`src/rtl/pattern_sequencer.sv`:
```
// Frame-synchronous test-pattern scheduler: picks the pattern index for the RGB mux
// and inserts black frames after every switch, advancing on request or after a hold time.
module pattern_sequencer #(
  parameter int NUM_PATTERNS = 4,
  parameter int SEL_W        = 4,
  parameter int V_RES        = 480,
  parameter int HOLD_FRAMES  = 60,
  parameter int BLANK_FRAMES = 2
) (
  input  logic             i_clk,
  input  logic             i_reset,
  input  logic [9:0]       i_hpos,
  input  logic [9:0]       i_vpos,
  input  logic             i_next,
  input  logic             i_auto_en,
  output logic [SEL_W-1:0] o_sel,
  output logic             o_blank,
  output logic             o_frame_tick,
  output logic [15:0]      o_frame_count
);

  localparam int HOLD_W  = (HOLD_FRAMES  > 1) ? $clog2(HOLD_FRAMES)  : 1;
  localparam int BLANK_W = (BLANK_FRAMES > 1) ? $clog2(BLANK_FRAMES) : 1;

  localparam logic [SEL_W-1:0]   SEL_LAST   = SEL_W'(NUM_PATTERNS - 1);
  localparam logic [HOLD_W-1:0]  HOLD_LAST  = HOLD_W'(HOLD_FRAMES - 1);
  localparam logic [BLANK_W-1:0] BLANK_LAST = BLANK_W'(BLANK_FRAMES - 1);
  localparam logic [9:0]         V_BOUNDARY = 10'(V_RES);

  typedef enum logic {
    SHOW  = 1'b0,
    BLANK = 1'b1
  } state_t;

  state_t             state_q, state_d;
  logic [SEL_W-1:0]   sel_q, sel_d;
  logic               pending_q, pending_d;
  logic [HOLD_W-1:0]  hold_cnt_q, hold_cnt_d;
  logic [BLANK_W-1:0] blank_cnt_q, blank_cnt_d;
  logic               tick_q;
  logic [15:0]        frame_count_q, frame_count_d;

  logic tick;
  logic auto_fire;

  assign tick      = (i_hpos == 10'd0) && (i_vpos == V_BOUNDARY);
  assign auto_fire = i_auto_en && (hold_cnt_q == HOLD_LAST);

  always_comb begin
    state_d       = state_q;
    sel_d         = sel_q;
    pending_d     = pending_q;
    hold_cnt_d    = hold_cnt_q;
    blank_cnt_d   = blank_cnt_q;
    frame_count_d = tick ? frame_count_q + 16'd1 : frame_count_q;

    case (state_q)
      SHOW: begin
        // Dropping auto mode restarts the hold from zero on re-enable.
        if (!i_auto_en) hold_cnt_d = '0;
        if (i_next) pending_d = 1'b1;
        if (tick) begin
          if (pending_q || i_next || auto_fire) begin
            sel_d       = (sel_q == SEL_LAST) ? '0 : sel_q + 1'b1;
            state_d     = BLANK;
            blank_cnt_d = '0;
            pending_d   = 1'b0;
            hold_cnt_d  = '0;
          end else if (i_auto_en) begin
            hold_cnt_d = hold_cnt_q + 1'b1;
          end
        end
      end
      BLANK: begin
        // Requests arriving while black are dropped rather than queued.
        pending_d = 1'b0;
        if (!i_auto_en) hold_cnt_d = '0;
        if (tick) begin
          if (blank_cnt_q == BLANK_LAST) begin
            state_d    = SHOW;
            hold_cnt_d = '0;
          end else begin
            blank_cnt_d = blank_cnt_q + 1'b1;
          end
        end
      end
      default: state_d = SHOW;
    endcase
  end

  always_ff @(posedge i_clk) begin
    if (i_reset) begin
      state_q       <= SHOW;
      sel_q         <= '0;
      pending_q     <= 1'b0;
      hold_cnt_q    <= '0;
      blank_cnt_q   <= '0;
      tick_q        <= 1'b0;
      frame_count_q <= 16'd0;
    end else begin
      state_q       <= state_d;
      sel_q         <= sel_d;
      pending_q     <= pending_d;
      hold_cnt_q    <= hold_cnt_d;
      blank_cnt_q   <= blank_cnt_d;
      tick_q        <= tick;
      frame_count_q <= frame_count_d;
    end
  end

  assign o_sel         = sel_q;
  assign o_blank       = (state_q == BLANK);
  assign o_frame_tick  = tick_q;
  assign o_frame_count = frame_count_q;

endmodule
```
`config.mk`:
```
export PLATFORM = ihp-sg13g2
export DESIGN_NAME = pattern_sequencer
export DESIGN_NICKNAME = d
export VERILOG_FILES = /design/src/rtl/pattern_sequencer.sv
export SDC_FILE = /design/constraint.sdc
export NUM_CORES = 1
export LEC_CHECK = 0
export BUFFER_PORTS_ARGS = -buffer_cell sg13g2_buf_2
export CAP_MARGIN = 15
export CORE_UTILIZATION = 40
export CTS_BUF_LIST = sg13g2_buf_8
export CTS_CLUSTER_SIZE = 4
export DETAILED_ROUTE_END_ITERATION = 8
export GPL_TIMING_DRIVEN = 0
export HOLD_SLACK_MARGIN = 0.1
export PLACE_DENSITY = 0.71
export SYNTH_ARGS = -nofsm -noshare
export SYNTH_HDL_FRONTEND = slang
export SYNTH_SLANG_ARGS = --single-unit
```
`constraint.sdc`:
```
create_clock -name i_clk -period 2.5 [get_ports i_clk]
set_input_delay 0.375 -clock i_clk [delete_from_list [all_inputs] [get_ports i_clk]]
set_output_delay 0.375 -clock i_clk [all_outputs]
set_load 0.01 [all_outputs]
```
* After elaboration in Yosys (flattened, before gate mapping) *
Index checks and enable logic that the tools add are counted.

storage, ports and cells
  bits in registers = 30
  bits of input ports = 24

cells by class
  add/sub/neg operators = 4
  eq/ne operators = 6
  muxes and demuxes = 22
  bitwise gates (word level) = 1
  reductions and logical operators = 7

operators by type and width
  cell                                                               count
  6-bit 2-to-1 mux                                                   6
  16-bit by 1-bit adder with 16-bit output (second input constant)   1
  6-bit case mux with 2 select lines                                 1
  1-bit 2-to-1 mux                                                   11
  10-bit by 9-bit == test with 1-bit output (second input constant)  1
  10-bit zero test                                                   1
  6-bit by 1-bit adder with 6-bit output (second input constant)     1
  6-bit == test (second input constant)                              1
  1-bit case mux with 2 select lines                                 3
  3-bit AND reduction                                                2
  4-bit by 1-bit adder with 4-bit output (second input constant)     1
  4-bit by 2-bit == test with 1-bit output (second input constant)   1
  4-bit 2-to-1 mux                                                   1
  2-bit != test (second input constant)                              2
  1-bit logical AND                                                  2
  1-bit logical OR                                                   2
  2-bit by 1-bit != test with 1-bit output (second input constant)   1
  1-bit adder (second input constant)                                1
  1-bit NOT                                                          1

* Depth between registers and ports, before layout *
Gate-level depths: netlist of run 1.

  word-level depth = 6
  gate-level depth with buffers = 7
  gate-level depth less buffers = 5

* Worst setup path after synthesis of run 1 *
No wires, ideal clock.

  path kind = input -> register
  start = input i_vpos[9]
  end = register hold_cnt_q[1]
  library setup time = 0.139 ns
  arrival = 1.181 ns
  required time = 2.361 ns
  setup slack = 1.180 ns
  cell stages on the path = 7
  buffers on the path = 2
  cells stage by stage = nor4_2 and4_1 buf_8 and2_1 buf_8 nand4_1 a221oi_1

on the way
  word-level cells in the longest chain between the ends = 4

RTL lines
  element                                      RTL line  RTL
  from (decl)                                  13        input logic [9:0] i_vpos,
  10-bit by 9-bit == test with 1-bit output *  46        assign tick = (i_hpos == 10'd0) && (i_vpos == V_BOUNDARY);
  1-bit logical AND *                          46
  6-bit 2-to-1 mux, on equally long branches   78, 62
  6-bit case mux with 2 select lines *         57        case (state_q)
  to (signal assigned)                         104       hold_cnt_q <= hold_cnt_d;
  to (decl)                                    38        logic [HOLD_W-1:0] hold_cnt_q, hold_cnt_d;

Mark *: on every way between the ends. The rest lies on a longest branch, timed or not.
A chain may end at the register's enable or synchronous reset.

* Worst setup path in the final report of run 1 *
  start = input i_hpos[1]
  end = register frame_count_q[12] (netlist: o_frame_count[12])

on the way
  word-level cells in the longest chain between the ends = 2

RTL lines
  element               RTL line  RTL
  from (decl)           12        input logic [9:0] i_hpos,
  10-bit zero test      46
  1-bit logical AND     46
  to (signal assigned)  107       frame_count_q <= frame_count_d;
  to (decl)             41        logic [15:0] frame_count_q, frame_count_d;

No other way between the ends.

==> impl_results.md, run 1 <==
- CP top delay family: buffers and inverters
- Placed Instances: ~260
- Clock transition at path regs: around 0.020 ns
- Terminus of the critical flop-to-flop path: o_frame_count[15]
- CP Cell Sequence: buf_2, nor4_2, and4_1, buf_8, buf_1, buf_2, buf_1, nand4_1, xor2_1, nor2_1
- Clock Power Share: 0.371
- Max-cap viol count: 0
- Global-route wire length before repair: between 9000 and 10000 um
- Die area: 14930 sq um
- Die Y: ~120 um
- Sequential fraction of design power: 0.600
- Critical path endpoint category: flop
- Share of cells above drive strength 1: 0.2263
- Worst path slowest cell: and4_1
- Largest net degree at the start of global routing: 9
- Buf/Inv on CP: 5
- Fmax: a little over 0.6 GHz
- IO Pins: 46
- Worst setup SP type: input pin
- Internal power: 0.0009301 W
- DRT Metal2 WL: 3028 um
- Slew at the pin closest to its max-slew limit: ~0.29 ns
- Crit path max fanout: 8
- Crit path depth: 10
- Slew Limit Fails: 0
- Syn-to-layout area delta: 29.06%
- Routed wire length: just under 6000 um
- Grt ovf: 0
- Vias in the first global route: roughly 1600
- WP data required: about 2.5 ns
- Hold endpoint: hold_cnt_q[2]
- Tcrit/Tclk final: 0.6536
- IO buf count: 44
- # DRC: 0
- Delay of the slowest cell on the worst path: 0.19 ns
- Slew Limit Headroom: 0.8839
- Register area share after synthesis: 0.4833
- Final setup vio count: 0
- Worst reg2reg path depth: 5
- Multi-input combinational cell area: between 1000 and 1500 sq um
- Worst hold path depth: 2
- Metal3 WL post-DR: roughly 2600 um
- Initial DRC Count: 55
- CTS buffer count: 9
- Lkg Pwr: between 200 and 250 nW
- Initial Util: 0.4209
- Post-route ant nets: 0
- Number of distinct library cells after synthesis: 30
- CTS tree: built
- Pins over their fanout limit: 0
- Worst-Skew Late Latency: 0.17 ns
- Power per cell area: about 280 nW/um^2
- DR pass1 iterations: 4
- RSZ-0062 raised after global routing: no
- Layout Nets: 298
- Final worst path period need: 1.634 ns
- Critical hold path startpoint: hold_cnt_q[2]
- Area of the core: 7225 sq um
- GPL Wtd Cong: 0.5329
- DR WL/cell: ~21 um
- Postcts setup bufs: 0
- R2R setup slack: around 1.2 ns
- Cts repair resizes: 0
- Register area: 1470 sq um
- CTS max path bufs: 2
- Worst Skew: between 0.002 and 0.003 ns
- Worst R2R Start: o_frame_count[0]
- DP HPWL: around 4600 um
- Clk root buf: buf_8
- Worst Setup Path Type: input pin to flop
- H-tree depth: 3
- Total power: between 0.001 and 0.0015 W
- Crit path DAT: 1.67 ns
- #FFs+latches synth: 30
- Tap Cells: 0
- N_diodes: 0
- Hold Buf Count CTS: 0
- Worst VDD drop: roughly 0.0013 V
- Status: completed
- Fillers: a little over 400
- Post-Layout Cell Count: 274
- Comb power frac: 0.029
- Total track usage: 0.05895
- Setup TNS: 0 ns
- Sw Ratio: 0.1428
- Initial antenna violation count: 0
- Syn_area_per_cell: approximately 17 sq um
- Row cnt: 22
- Hold Path Class: flop to flop
- Synth Instances: roughly 180
- Final Hold Viols: 0
- Highest metal used: Metal5
- Die Width: 122.2 um
- Ys flop type: dfrbpq_1
- Metal4 WL: around 120 um
- Vias/cell: between 5 and 6
- Net Switching: 0.0001550 W
- Cell Area, Synth: between 3000 and 4000 sq um
- Clock Sinks: 30
- Via count: ~1500
- Synth Warn #: 1
==> synthesized netlist by cell type, types with 2 or more instances <==
library cell	instances	area [sq um]
a21o_1	2	25.40
a21oi_1	6	54.43
a221oi_1	3	43.55
and2_1	6	54.43
and4_1	3	43.55
buf_1	4	29.03
buf_2	2	18.14
buf_8	3	70.76
dfrbpq_1	30	1470
inv_1	10	54.43
nand2_1	8	58.06
nand3_1	9	81.65
nand4_1	16	174.2
nor2_1	21	152.4
nor2b_1	6	54.43
nor3_1	6	54.43
nor4_1	2	21.77
nor4_2	3	65.32
o21ai_1	15	136.1
or3_1	3	38.10
or4_1	2	29.03
xnor2_1	5	72.58
xor2_1	11	159.7
==> through the flow <==
stage                     utilization  instance area, sq um  worst slack (ns)  hold WS, ns
after floorplan                     -                  3251             1.180       0.2902
after global placement         0.5053                  3651             1.022       0.3030
after detailed placement       0.5123                  3701            0.6905       0.3131
after CTS                      0.5432                  3925            0.8694       0.3207
after global routing           0.5432                  3925            0.7815       0.3492
final                          0.5432                  3925            0.8660       0.3201
==> state kept, by name (all words and copies together) (netlist names) <==
signal,count
blank_cnt_q,1
o_blank,1
o_sel,4
pending_q,1
hold_cnt_q,6
o_frame_tick,1
o_frame_count,16
==> layout make-up <==
cell class | count | share of cell area
clock inverters | 2 | 0.002774
repair buffers | 51 | 0.1147
flip-flops and latches | 30 | 0.3745
clock buffers | 9 | 0.05409
inverters | 10 | 0.01387
plain buffers | 9 | 0.03005
tie cells | 30 | 0.05548
multi-input cells | 133 | 0.3546
==> metal layers <==
metal   up-vias  global-route usage
Metal5        -                   0
Metal4        7                   0
Metal3       31             0.09509
Metal2      651              0.1466
Metal1      823                   -
==> power groups by stage <==
stage	clock network [W]	logic, W	registers, W
3_5_place_dp	0	0.0000308	0.000657
2_1_floorplan	0	0.0000140	0.000657
6_report	0.000402	0.0000315	0.000652
3_3_place_gp	0	0.0000291	0.000657
4_1_cts	0.000413	0.0000309	0.000652
5_1_grt	0.000435	0.0000352	0.000651
==> worst reg2reg max path, stage by stage (launching register included) <==
cell and delay (ns):
dfrbpq_1 0.26, nand3_1 0.13, nor4_1 0.24, nand4_1 0.25, or3_1 0.18, a21oi_1 0.08
==> cell usage in the layout, fill, tap and decap left out <==
cell type  netlist  final
and2_1           6      6
buf_2            2     46
nor4_1           2      2
tiehi            1     30
nor2_2           1      1
mux2_1           1      1
a21o_1           2      2
nand2b_1         1      1
nor4_2           3      3
nor2b_1          6      6
and4_1           3      3
buf_1            4     11
buf_8            3     12
dfrbpq_1        30     30
nand3_1          9      9
a221oi_1         3      3
nor2_1          21     21
inv_1           10     12
xor2_1          11     11
and3_1           1      1
nor3_1           6      6
nand4_1         16     16
xnor2_1          5      5
or3_1            3      3
a21oi_1          6      6
nand2_1          8      8
nand3b_1         1      1
or2_1            1      1
or4_1            2      2
o21ai_1         15     15
==> how the worst max path moves through the flow <==
stage | endpoint | slack, ns | start
final | o_frame_count[12] | 0.87 | i_hpos[1]
after global routing | o_frame_count[12] | 0.78 | i_hpos[1]
after CTS | o_frame_count[12] | 0.87 | i_vpos[3]
after detailed placement | o_frame_count[12] | 0.69 | i_vpos[3]
after global placement | hold_cnt_q[5] | 1.02 | i_hpos[1]
after floorplan | hold_cnt_q[1] | 1.18 | i_vpos[9]
==> logic make-up after synthesis <==
group           count (synthesis)  share of synthesized area
xor+xnor                       16                    0.07637
mux                             1                   0.005967
simple gates                   90                     0.2900
flops                          30                     0.4833
other cells                     1                   0.002387
buf+inv                        19                    0.05668
compound gates                 26                    0.08532
Note: power is estimated with default switching activity, not from simulation.
==> run 2: changes to the inputs <==
--- a/config.mk
+++ b/config.mk
@@ -13,7 +13,7 @@
 export DETAILED_ROUTE_END_ITERATION = 8
 export GPL_TIMING_DRIVEN = 0
 export HOLD_SLACK_MARGIN = 0.1
-export PLACE_DENSITY = 0.71
+export PLACE_DENSITY = 0.73
 export SYNTH_ARGS = -nofsm -noshare
 export SYNTH_HDL_FRONTEND = slang
 export SYNTH_SLANG_ARGS = --single-unit
==> constraint.sdc (replaced) <==
create_clock -name i_clk -period 1.4 [get_ports i_clk]
set_input_delay 0.21 -clock i_clk [delete_from_list [all_inputs] [get_ports i_clk]]
set_output_delay 0.21 -clock i_clk [all_outputs]
set_load 0.01 [all_outputs]
==> run 2 against run 1 <==
- first-iteration DRC count rose by 42%
- sequential share of layout area fell by 0.27 points
- utilization grew 0.40 points
- flip-flop and latch count stayed put
- final cell count grew 0.73%
- sequential power grew 78%
- clock power increased by 79%
- register-to-register slack got worse by 1.1 ns
- global-route usage rose by 0.10 points
- critical endpoint is now o_frame_count[2]
==> impl_results.md, run 2 (synthesis gave the netlist of run 1 again) <==
- Status: completed
- Worst Skew: a little over 0.005 ns
- Final setup margin: around 0.068 ns
- Vias in the first global route: 1538
- IO buf count: 44
- IO Pins: between 40 and 50
- N_diodes: 0
- Lkg Pwr: 224.2 nW
- Routed wire length: 5902 um
- Worst VDD drop: between 0.002 and 0.003 V
- Vias/cell: roughly 5.3
- WP data required: approximately 1.5 ns
- DR pass1 iterations: 4
- Die Width: ~120 um
- GPL Wtd Cong: about 0.54
- Initial DRC Count: 78
- Clock Sinks: 30
- Critical Path Start: i_hpos[1]
- Slew Limit Headroom: 0.8864
- Hold Path Class: input pin to flop
- Crit path max fanout: 8
- Setup TNS: 0 ns
- # DRC: 0
- Worst-Skew Late Latency: between 0.15 and 0.2 ns
- Layout Nets: 300
- Most common cell after layout, fill and taps aside: buf_2
- Critical hold path startpoint: i_reset
- Largest register FFs: 16
- Largest net degree at the start of global routing: 9
- Area of the core: just over 7000 sq um
- Worst R2R Start: hold_cnt_q[0]
- Slew Limit Fails: 0
- Clk root buf: buf_8
- CTS max path bufs: 2
- Final setup vio count: 0
- Hold Buf Count CTS: 0
- Row cnt: 22
- Die area: roughly 15000 sq um
- Via count: between 1000 and 1500
- Max-cap viol count: 0
- Crit path DAT: 1.38 ns
- Clock transition at path regs: around 0.02 ns
- Worst setup SP type: input pin
- H-tree depth: 3
- Layout Utilization: 0.5472
- CTS buffer count: 9
- CTS tree: built
- Worst Setup Path Type: input pin to flop
- Power per cell area: ~490 nW/um^2
- Syn-to-layout area delta: 30.01%
- Tap Cells: 0
- Fmax: around 0.75 GHz
- DP HPWL: 4670 um
- Die Y: roughly 120 um
- Total track usage: 0.06000
- Share of cells above drive strength 1: 0.2428
- Commonest cells after routing, fill and taps aside: buf_2 (50), dfrbpq_1 (30), tiehi (30)
- Global-route wire length before repair: roughly 9600 um
- Tcrit/Tclk final: 0.9511
- Initial Util: 0.4209
- Post-route ant nets: 0
- Pins over their fanout limit: 0
- Initial antenna violation count: 0
- Critical path endpoint category: flop
- Slew at the pin closest to its max-slew limit: about 0.28 ns
- DR WL/cell: between 20 and 25 um
- Final Hold Viols: 0
- Final worst path period need: between 1 and 1.5 ns
- Dpl ws: -0.2306 ns
- Grt ovf: 0
==> run 2: cell types whose count changed in the layout (fill, tap and decap cells not counted), sizes merged <==
cell,change
buf,+2
==> run 2: final timing paths <==
| kind | endpoint | slack [ns] | cells past startpoint |
|---|---|---|---|
| worst max-delay path | o_frame_count[2] | 0.07 | 10 |
| worst min-delay path | o_frame_count[7] | 0.29 | 2 |
| worst max register to register | o_sel[3] | 0.16 | 5 |
| worst min register to register | hold_cnt_q[2] | 0.32 | 2 |
==> run 2: per-stage QoR <==
stage	hold slack, ns	total power [W]	cell area, sq um	cells
5_1_grt	0.3064	0.002004	3954	276
6_report	0.2901	0.001941	3954	276
4_1_cts	0.2878	0.001951	3928	274
3_3_place_gp	0.3092	0.001225	3651	256
2_1_floorplan	0.2902	0.001198	3251	212
3_5_place_dp	0.3118	0.001229	3701	263
==> run 2: timing repair <==
item,CTS,global route
hold endpoints to repair,0,0
pin swaps,0,3
setup buffers,0,2
gates resized for setup,2,3
endpoints found under the setup margin,6,11
==> run 2: worst max-delay path, stage by stage <==
cell     delay (ns)
buf_2          0.06
nor4_2         0.13
and4_1         0.19
buf_8          0.08
buf_2          0.12
buf_2          0.11
buf_2          0.12
nand4_1        0.15
xor2_1         0.13
nor2_1         0.06
==> run 2: final cells by class <==
cell class              instances  area [sq um]
clock buffers                   9         212.3
multi-input cells             133          1392
clock inverters                 2         10.89
flip-flops and latches         30          1470
tie cells                      30         217.7
inverters                      10         54.43
repair buffers                 53         479.0
plain buffers                   9         117.9
fillers                       410          3271
==> run 2: layer usage <==
layer	global-route usage	part of all wire	wire length (um)
Metal5	0	0	0
Metal4	0	0.017	98
Metal3	0.09089	0.45	2638
Metal2	0.1568	0.54	3165
==> run 2: report_power, final <==
group          switching (W)  internal, W
Clock               0.000245     0.000474
Combinational      0.0000335    0.0000241
Sequential       0.000000592      0.00116
